`src/rtl/adder_sequencer.sv`:
```
// Wide add/subtract built by time-multiplexing one 4-bit ripple-carry adder,
// one nibble per cycle LSB first, with valid/ready handshakes on both sides.

module full_adder (
  input  logic a,
  input  logic b,
  input  logic ci,
  output logic s,
  output logic co
);
  assign s  = a ^ b ^ ci;
  assign co = (a & b) | (ci & (a ^ b));
endmodule

module ripple_carry_adder_4bit (
  input  logic [3:0] a,
  input  logic [3:0] b,
  input  logic       cin,
  output logic [3:0] sum,
  output logic       cout
);
  logic [4:0] c;

  assign c[0] = cin;

  for (genvar i = 0; i < 4; i++) begin : g_bit
    full_adder u_fa (
      .a  (a[i]),
      .b  (b[i]),
      .ci (c[i]),
      .s  (sum[i]),
      .co (c[i+1])
    );
  end

  assign cout = c[4];
endmodule

module adder_sequencer #(
  parameter int NIBBLES = 4
) (
  input  logic                   CLK,
  input  logic                   RST_N,
  input  logic                   IN_VALID,
  output logic                   IN_READY,
  input  logic [4*NIBBLES-1:0]   A,
  input  logic [4*NIBBLES-1:0]   B,
  input  logic                   CIN,
  input  logic                   SUB,
  output logic                   OUT_VALID,
  input  logic                   OUT_READY,
  output logic [4*NIBBLES-1:0]   SUM,
  output logic                   COUT,
  output logic                   OVF
);
  localparam int W  = 4 * NIBBLES;
  localparam int IW = (NIBBLES > 1) ? $clog2(NIBBLES) : 1;

  typedef enum logic [1:0] {
    IDLE = 2'd0,
    RUN  = 2'd1,
    DONE = 2'd2
  } state_e;

  state_e        state_q, state_d;
  logic [IW-1:0] idx_q, idx_d;
  logic          carry_q, carry_d;
  logic [W-1:0]  a_q, a_d;
  logic [W-1:0]  b_q, b_d;   // effective B: already inverted for subtract
  logic [W-1:0]  sum_q, sum_d;
  logic          cout_q, cout_d;
  logic          ovf_q, ovf_d;

  logic [3:0]    nib_a, nib_b, rca_sum;
  logic          rca_cout;
  logic          last_nib;

  assign nib_a    = a_q[{idx_q, 2'b00} +: 4];
  assign nib_b    = b_q[{idx_q, 2'b00} +: 4];
  assign last_nib = (idx_q == IW'(NIBBLES - 1));

  ripple_carry_adder_4bit u_rca (
    .a    (nib_a),
    .b    (nib_b),
    .cin  (carry_q),
    .sum  (rca_sum),
    .cout (rca_cout)
  );

  always_comb begin
    state_d = state_q;
    idx_d   = idx_q;
    carry_d = carry_q;
    a_d     = a_q;
    b_d     = b_q;
    sum_d   = sum_q;
    cout_d  = cout_q;
    ovf_d   = ovf_q;
    case (state_q)
      IDLE: begin
        if (IN_VALID) begin
          a_d     = A;
          b_d     = SUB ? ~B : B;
          carry_d = SUB | CIN;   // subtract is A + ~B + 1
          idx_d   = '0;
          state_d = RUN;
        end
      end
      RUN: begin
        sum_d[{idx_q, 2'b00} +: 4] = rca_sum;
        carry_d = rca_cout;
        if (last_nib) begin
          cout_d  = rca_cout;
          ovf_d   = (a_q[W-1] == b_q[W-1]) && (rca_sum[3] != a_q[W-1]);
          idx_d   = '0;
          state_d = DONE;
        end else begin
          idx_d = idx_q + IW'(1);
        end
      end
      DONE: begin
        if (OUT_READY) state_d = IDLE;
      end
      default: state_d = IDLE;
    endcase
  end

  always_ff @(posedge CLK) begin
    if (!RST_N) begin
      state_q <= IDLE;
      idx_q   <= '0;
      carry_q <= 1'b0;
      a_q     <= '0;
      b_q     <= '0;
      sum_q   <= '0;
      cout_q  <= 1'b0;
      ovf_q   <= 1'b0;
    end else begin
      state_q <= state_d;
      idx_q   <= idx_d;
      carry_q <= carry_d;
      a_q     <= a_d;
      b_q     <= b_d;
      sum_q   <= sum_d;
      cout_q  <= cout_d;
      ovf_q   <= ovf_d;
    end
  end

  assign IN_READY  = RST_N && (state_q == IDLE);
  assign OUT_VALID = (state_q == DONE);
  assign SUM       = sum_q;
  assign COUT      = cout_q;
  assign OVF       = ovf_q;
endmodule

```
`config.mk`:
```
export PLATFORM = asap7
export DESIGN_NAME = adder_sequencer
export DESIGN_NICKNAME = d
export VERILOG_FILES = /design/src/rtl/adder_sequencer.sv
export SDC_FILE = /design/constraint.sdc
export NUM_CORES = 1
export LEC_CHECK = 0
export ABC_AREA = 0
export ABC_CLOCK_PERIOD_IN_PS = 750
export BUFFER_PORTS_ARGS = -buffer_cell BUFx2_ASAP7_75t_R
export CELL_PAD_IN_SITES_DETAIL_PLACEMENT = 1
export CELL_PAD_IN_SITES_GLOBAL_PLACEMENT = 1
export CORE_MARGIN = 1
export CORE_UTILIZATION = 41
export CORNER = WC
export DETAILED_ROUTE_END_ITERATION = 6
export GPL_TIMING_DRIVEN = 1
export HOLD_SLACK_MARGIN = 8.0
export PLACE_DENSITY = 0.87
export SKIP_CTS_REPAIR_TIMING = 1
export SLEW_MARGIN = 20
export SYNTH_ARGS = -nofsm -noshare
export SYNTH_HDL_FRONTEND = slang
export SYNTH_HIERARCHICAL = 1
export SYNTH_MINIMUM_KEEP_SIZE = 0
export SYNTH_SLANG_ARGS = --single-unit
```
`constraint.sdc`:
```
# times in ps, capacitances in fF
create_clock -name CLK -period 750 [get_ports CLK]
set_input_delay 112.5 -clock CLK [delete_from_list [all_inputs] [get_ports CLK]]
set_output_delay 112.5 -clock CLK [all_outputs]
set_load 5 [all_outputs]
```
==> results of run 1 <==
layer usage:
layer  GRT usage  up-vias
M5       0.02053        0
M6             0        0
M4       0.01840       28
M3        0.1114      114
M7             0        -
M2        0.1371     1417
M1             -     1128
path summary, 6_finish.rpt:
check | from | endpoint | slack (ps)
setup / recovery | idx_q[1]$_SDFFE_PN0P_ | OVF$_SDFFE_PN0P_ | 44
hold / removal | OUT_READY | state_q[1]$_SDFFE_PN0P_ | 61
setup reg to reg | idx_q[1]$_SDFFE_PN0P_ | OVF$_SDFFE_PN0P_ | 44
hold reg to reg | OVF$_SDFFE_PN0P_ | OVF$_SDFFE_PN0P_ | 105
power breakdown:
part,switching [mW],internal (mW),total (mW)
clock network,0.0230,0.0115,0.0345
logic,0.0184,0.0192,0.0380
registers,0.00383,0.0740,0.0780
critical path, stage by stage (launching register included):
cell      delay [ps]
DFFHQNx2          97
BUFx6f            36
NAND2x1           14
OA211x2           53
AO21x1            43
FAx1              52
INVx3             20
FAx1              47
INVx3             20
FAx1              47
INVx3             20
FAx1              84
INVx3             31
OR3x1             48
INVx1             14
OR3x1             23
AND3x2            40
cells in the final DEF (no fill, tap or decap):
cell / Yosys / layout
NOR2x1: 9 / 9
AND3x2: 1 / 1
OR4x2: 1 / 1
BUFx4: 0 / 5
BUFx16f: 0 / 1
DFFHQNx2: 0 / 1
AOI21x1: 1 / 1
BUFx2: 27 / 64
DFFHQNx1: 55 / 54
BUFx12: 0 / 1
OR3x1: 9 / 9
CKINVDCx6p67: 0 / 1
OR4x1: 1 / 1
BUFx3: 15 / 2
BUFx12f: 3 / 1
BUFx6f: 30 / 1
AO21x1: 20 / 20
OR2x2: 1 / 1
OA211x2: 60 / 60
OA21x2: 1 / 1
AND3x1: 3 / 3
AND2x2: 1 / 1
NAND2x1: 59 / 59
INVx3: 9 / 11
XOR2x2: 16 / 16
INVx1: 40 / 40
FAx1: 4 / 4
logic make-up after synthesis:
| group | after synthesis |
|---|---|
| simple gates | 85 |
| buf+inv | 125 |
| xor+xnor | 16 |
| compound gates | 82 |
| flops | 55 |
| fa+ha+maj | 4 |
sequential cells by signal, summed over array words and instances (netlist names):
signal	cells
SUM	16
a_q	16
b_q	16
idx_q	2
state_q	2
COUT	1
OVF	1
carry_q	1
final cells by class:
class	count	area, µm²	share of cell area
timing repair buffer	70	5.803	0.1225
sequential	55	16.05	0.3388
clock buffer	5	0.5103	0.01077
tap	78	2.274	0.04800
inverter	49	2.406	0.05077
clock inverter	3	0.4957	0.01046
multi-input combinational	187	19.84	0.4188
metrics by stage:
stage | cell area [µm²] | util | cells
floorplan | 46.85 | - | 367
global placement | 45.18 | 0.4034 | 432
detailed placement | 46.00 | 0.4106 | 435
CTS | 47.01 | 0.4196 | 443
global route | 47.39 | 0.4230 | 447
finish | 47.39 | 0.4230 | 447
==> metrics.txt, run 1 <==
outcome=finished clean; hold path cells=3; final worst path period need=705.9 ps; die height=12.69 µm; Final nets=410; total track usage=0.05867; Mapped Nets=409; DRT iter0 DRCs=78; vias in the first global route=2692; Remaining DRCs=0; synthesized-area fraction occupied by adder cells=0.01743; cell taking the most area after synthesis=DFFHQNx1; Pwr Total=0.1504 mW; number of H-tree levels=2; endpoints failing setup=0; Die ar.=161.0 µm²; CTS tree=done; Synth Instances=367; post-synthesis compound-gate area fraction=0.1914; DRT M2 WL=327 µm; Starting Density=0.4182; Die W=12.69 µm; Synth cell types=23; Post-DP HPWL=576.5 µm; fmax=1.417 GHz; critical-path maximum fanout=8; CP Capture Type=flop; kind of critical path=reg2reg; post-DR vias/cell=6.011; vias=2687; Routed WL per cell=1.709 µm; RSZ-0062 raised after global routing=false; register clock-pin slew on the reported worst setup and hold paths=50 ps; total congestion overflow=0; max-slew violations=0; TritonCTS sink count=55; Avg Inst Size Synth=0.1276 µm²; Synth area leaders=DFFHQNx1 (34%), OA211x2 (15%), NAND2x1 (11%), BUFx6f (9.3%), XOR2x2 (5.5%); dpl ws=15.34 ps; final antenna-violating net count=0; LEAKAGE=573.6 nW; TNS Setup=0 ps; 1st-pass router iterations=4; Filler Cell Count=717; Num CTS Buffers=5; Mapped Area=46.85 µm²; largest family of logic cells by synthesized area=buffers and inverters; deepest clock path buffer count=2; core area=112.0 µm²; Synth Register Bits=55; # rows=39; Ys Warns=37; DR top layer=M5; MaxCap Viol Count=0; skew final=7.707 ps; number of top-level pins=58; Main synth FF type=DFFHQNx1; Least-Margin Pin Slew=230.1 ps; routed wl M3=352 µm; Root Buffer=BUFx4; Area growth, synth to finish=1.151%; worst skew pair latency=88 ps; top cells by count, synth=OA211x2 (60), NAND2x1 (59), DFFHQNx1 (55); post-synth top area share=0.3424; overall routed net length=764 µm; CP required=822 ps; PD cells=3175 nW/µm²; diode count=0; area share of and/or/nand/nor cells after synthesis=0.1600; # port buffers=57; post-route setup slack=44.10 ps; XOR/XNOR Fraction of Synth Area=0.05478; Detail Route M4 WL=52 µm; Reg2Reg Depth=16; Peak VDD IR=0.001239 V; post-synthesis sequential area ratio=0.3424; Hold Slack=61.44 ps; share of cells above drive strength 1=0.4580; Setup crit start kind=flop; first-pass GRT wire length=1251 µm; final hold vios=0; final worst-path cycle share=0.9412; most common cell in the netlist=OA211x2; Slew HR=0.2810; fraction of registers with async set/reset=0; pin count of the biggest net entering global routing=55; Crit path arrival time=778 ps; RePlAce Congestion=0.5611; type of the most critical hold path=in2reg
No activity file was read; power rests on OpenSTA's default activity.
==> run 2: changes to the inputs <==
--- a/config.mk
+++ b/config.mk
@@ -17,6 +17,7 @@
 export GPL_TIMING_DRIVEN = 1
 export HOLD_SLACK_MARGIN = 8.0
 export PLACE_DENSITY = 0.87
+export RECOVER_POWER = 50
 export SKIP_CTS_REPAIR_TIMING = 1
 export SLEW_MARGIN = 20
 export SYNTH_ARGS = -nofsm -noshare
==> run 2 against run 1 <==
Effect of this change:
- critical endpoint unchanged
- clock skew up 0.11 ps
- critical path type unchanged
- via count increased by 0.60%
- highest routed layer unchanged
- final cell count is the same
==> metrics.txt, run 2 (synthesized netlist as in run 1, its figures left out) <==
outcome=finished clean; fin cells=447; PD cells=3193 nW/µm²; Post-DP HPWL=576.5 µm; Die W=12.69 µm; kind of critical path=reg2reg; deepest clock path buffer count=2; reg2reg end=OVF$_SDFFE_PN0P_; final worst path period need=713.3 ps; commonest non-fill, non-tap cell in the layout=BUFx2; skew final=7.821 ps; Setup crit start kind=flop; min-delay src=OUT_READY; TNS Setup=0 ps; RSZ-0062 raised after global routing=false; dpl ws=15.34 ps; max-slew violations=0; RePlAce Congestion=0.5611; Reg2Reg Depth=15; Routed WL per cell=1.714 µm; endpoints failing setup=0; Die ar.=161.0 µm²; worst reg2reg startpoint=idx_q[1]$_SDFFE_PN0P_; hold path cells=3; share of cells above drive strength 1=0.4553; diode count=0; Largest delay share family, worst path=adder cells; # port buffers=57; r2r setup slk=37 ps; CP required=822 ps; Starting Density=0.4182; number of top-level pins=58; post-DR vias/cell=6.047; CP startpoint=idx_q[1]$_SDFFE_PN0P_; Hold Slack=61.01 ps; final hold vios=0; pin count of the biggest net entering global routing=55; Area growth, synth to finish=0.1236%; MaxCap Viol Count=0; Final nets=410; cell at the slowest stage of the critical path=DFFHQNx2; CP cell instances=BUFx2 -> OA211x2 -> AO21x1 -> FAx1 -> INVx3 -> FAx1 -> INVx3 -> FAx1 -> INVx3 -> FAx1 -> INVx3 -> OR3x1 -> INVx1 -> OR3x1 -> AND3x2; CP Capture Type=flop; total congestion overflow=0; final antenna-violating net count=0; WHS Endpoint=state_q[1]$_SDFFE_PN0P_; Num CTS Buffers=5; number of H-tree levels=2; register clock-pin slew on the reported worst setup and hold paths=50 ps; total track usage=0.05867; die height=12.69 µm; fmax=1.402 GHz; Crit path arrival time=785 ps; 1st-pass router iterations=4; LEAKAGE=561.4 nW; CP peak stage delay=105 ps; type of the most critical hold path=in2reg; post-route setup slack=36.73 ps; commonest cells after routing, fill and taps aside=BUFx2 (68), OA211x2 (60), NAND2x1 (59); Remaining DRCs=0; Least-Margin Pin Slew=230.4 ps; vias in the first global route=2692; vias=2703; CTS tree=done; final worst-path cycle share=0.9510; worst skew pair latency=88 ps; fin area=46.90 µm²; TritonCTS sink count=55; dpl cells=435; core area=112.0 µm²; critical-path maximum fanout=8; DRT iter0 DRCs=81; CP bufs+invs=6; first-pass GRT wire length=1251 µm; # rows=39; Slew HR=0.2801; Area after DPL=46.00 µm²; overall routed net length=766 µm; Peak VDD IR=0.001239 V; Root Buffer=BUFx4
==> run 2: cell type report <==
class                   count  area (µm²)
repair buffers             70       5.336
clock buffers               5      0.5103
multi-input cells         187       19.83
clock inverters             3      0.4957
flip-flops and latches     55       16.05
inverters                  49       2.406
fillers                   719       65.11
well taps                  78       2.274
==> run 2: power by group <==
group,internal (mW),switching [mW],total (mW)
Combinational,0.0185,0.0184,0.0373
Sequential,0.0740,0.00382,0.0780
Clock,0.0115,0.0230,0.0345
Total,0.104,0.0452,0.150
==> run 2: worst max path at each step <==
stage / end / cells after the start / slack [ps]
finish: OVF$_SDFFE_PN0P_ / 15 / 37
CTS: OVF$_SDFFE_PN0P_ / 14 / 15
global route: OVF$_SDFFE_PN0P_ / 15 / 9
global placement: OVF$_SDFFE_PN0P_ / 14 / 25
floorplan: OVF$_SDFFE_PN0P_ / 17 / 6
detailed placement: OVF$_SDFFE_PN0P_ / 14 / 15
==> run 2: per-layer routing <==
metal,up-vias,track usage,routed length [µm]
M7,-,0,0
M3,113,0.1114,356
M1,1128,-,-
M6,0,0,0
M2,1434,0.1371,329
M4,28,0.01840,49
M5,0,0.02053,30
==> run 2: tightest hold or removal path, cell delays in order <==
cell	delay (ps)
BUFx2	21
OR3x1	25
AOI21x1	14
==> run 2: per-stage QoR <==
step | utilization | total power [mW]
after global placement | 0.4034 | 0.1171
after CTS | 0.4196 | 0.1513
after floorplan | - | 0.1205
after detailed placement | 0.4106 | 0.1186
final | 0.4187 | 0.1498
after global routing | 0.4187 | 0.1546
==> run 3: changes to the inputs <==
--- a/config.mk
+++ b/config.mk
@@ -10,7 +10,7 @@
 export BUFFER_PORTS_ARGS = -buffer_cell BUFx2_ASAP7_75t_R
 export CELL_PAD_IN_SITES_DETAIL_PLACEMENT = 1
 export CELL_PAD_IN_SITES_GLOBAL_PLACEMENT = 1
-export CORE_MARGIN = 1
+export CORE_MARGIN = 2
 export CORE_UTILIZATION = 41
 export CORNER = WC
 export DETAILED_ROUTE_END_ITERATION = 6
==> run 3 against run 2 <==
Effect of this change:
- wire length rose by 6.5%
- register-to-register slack got worse by 6 ps
- largest power group unchanged
- hold slack got worse by 12 ps
- total power fell by 0.86%
- clock power fell by 3%
- combinational power fell by 2%
- die area rose by 34%
- sequential power barely moved
- fmax fell by 0.80%
- sequential share of layout area rose by 0.45 points
==> metrics.txt, run 3 (synthesized netlist as in run 1, its figures left out) <==
fmax=1.391 GHz; commonest non-fill, non-tap cell in the layout=BUFx2; worst skew pair latency=90 ps; Slew HR=0.4609; total track usage=0.04614; Remaining DRCs=0; MaxCap Viol Count=0; vias=2744; Peak VDD IR=0.001053 V; commonest cells after routing, fill and taps aside=BUFx2 (68), OA211x2 (60), NAND2x1 (59); # rows=38; post-DR vias/cell=6.222; vias in the first global route=2678; switch share=0.2918; final hold vios=0; DRT iter0 DRCs=40; number of H-tree levels=2; outcome=finished clean; dpl ws=45.58 ps; combinational share of power=0.247; Final nets=406; Die W=14.69 µm; TritonCTS sink count=55; sequential power share=0.527; final antenna-violating net count=0; RSZ-0062 raised after global routing=false; CTS tree=done; Starting Density=0.4314; Core Util, Final=0.4263; max-slew violations=0; Least-Margin Pin Slew=172.5 ps; pin count of the biggest net entering global routing=56; 1st-pass router iterations=3; TNS Setup=0 ps; post-route setup slack=30.98 ps; Num CTS Buffers=5; kind of critical path=reg2reg; register clock-pin slew on the reported worst setup and hold paths=77 ps; P_sw=0.04333 mW; final worst path period need=719.0 ps; critical-path maximum fanout=12; total congestion overflow=0; Pwr Total=0.1485 mW; RePlAce Congestion=0.5439; deepest clock path buffer count=2; PD cells=3207 nW/µm²; Setup crit start kind=flop; number of top-level pins=58; Clk network pwr share=0.226; CP required=818 ps; fin cells=441; CP Capture Type=flop; dpl cells=431; Area growth, synth to finish=-1.184%; skew final=10.49 ps; Post-DP HPWL=637.7 µm; LEAKAGE=554.2 nW; Root Buffer=BUFx2; share of cells above drive strength 1=0.4493; core area=108.6 µm²; endpoints failing setup=0; Internal=0.1046 mW; final worst-path cycle share=0.9587; Crit path arrival time=787 ps; diode count=0; type of the most critical hold path=in2reg; first-pass GRT wire length=1303 µm; # port buffers=57; Die ar.=215.8 µm²; Routed WL per cell=1.850 µm; overall routed net length=816 µm; die height=14.69 µm
run 3: worst paths after layout:
check	from	endpoint	slack, ps	depth (start not counted)
setup / recovery	idx_q[1]$_SDFFE_PN0P_	OVF$_SDFFE_PN0P_	31	14
setup reg to reg	idx_q[1]$_SDFFE_PN0P_	OVF$_SDFFE_PN0P_	31	14
hold / removal	OUT_READY	state_q[1]$_SDFFE_PN0P_	49	3
hold reg to reg	OVF$_SDFFE_PN0P_	OVF$_SDFFE_PN0P_	100	2
run 3: layout make-up:
type	instances	area, µm²
Fill cell	705	62.30
Clock buffer	7	0.6853
Sequential cell	55	16.05
Clock inverter	1	0.07290
Multi-Input combinational cell	187	19.83
Inverter	49	2.406
Timing Repair Buffer	66	5.030
Tap cell	76	2.216
run 3: worst max-delay path, cell delays in order (launching register included):
cell	delay, ps
DFFHQNx2	131
BUFx2	75
NAND2x1	20
OA211x2	55
AO21x1	41
FAx1	48
INVx3	20
FAx1	46
INVx3	20
FAx1	83
INVx3	31
OR3x1	48
INVx1	14
OR3x1	23
AND3x2	40
run 3: per-stage QoR:
stage | area, µm² | hold slack [ps]
2_1_floorplan | 46.85 | 97.24
3_3_place_gp | 45.07 | 102.8
3_5_place_dp | 45.59 | 102.3
4_1_cts | 46.35 | 47.07
5_1_grt | 46.29 | 43.86
6_report | 46.29 | 48.88
run 3: power groups by stage:
stage               Clock (mW)  Sequential, mW  Combinational (mW)
detailed placement           0          0.0811              0.0371
finish                  0.0335          0.0783              0.0366
global route            0.0358          0.0788              0.0388
CTS                     0.0339          0.0784              0.0373
floorplan                    0          0.0802              0.0403
global placement             0          0.0810              0.0362
run 3: routing by layer:
layer	share of wire	wire length, µm	track usage	up-vias
M7	0	0	0	-
M6	0	0	0	0
M5	0.059	48	0.01923	0
M4	0.089	73	0.02119	33
M3	0.45	371	0.08598	121
M2	0.40	323	0.1002	1470
M1	-	-	-	1120
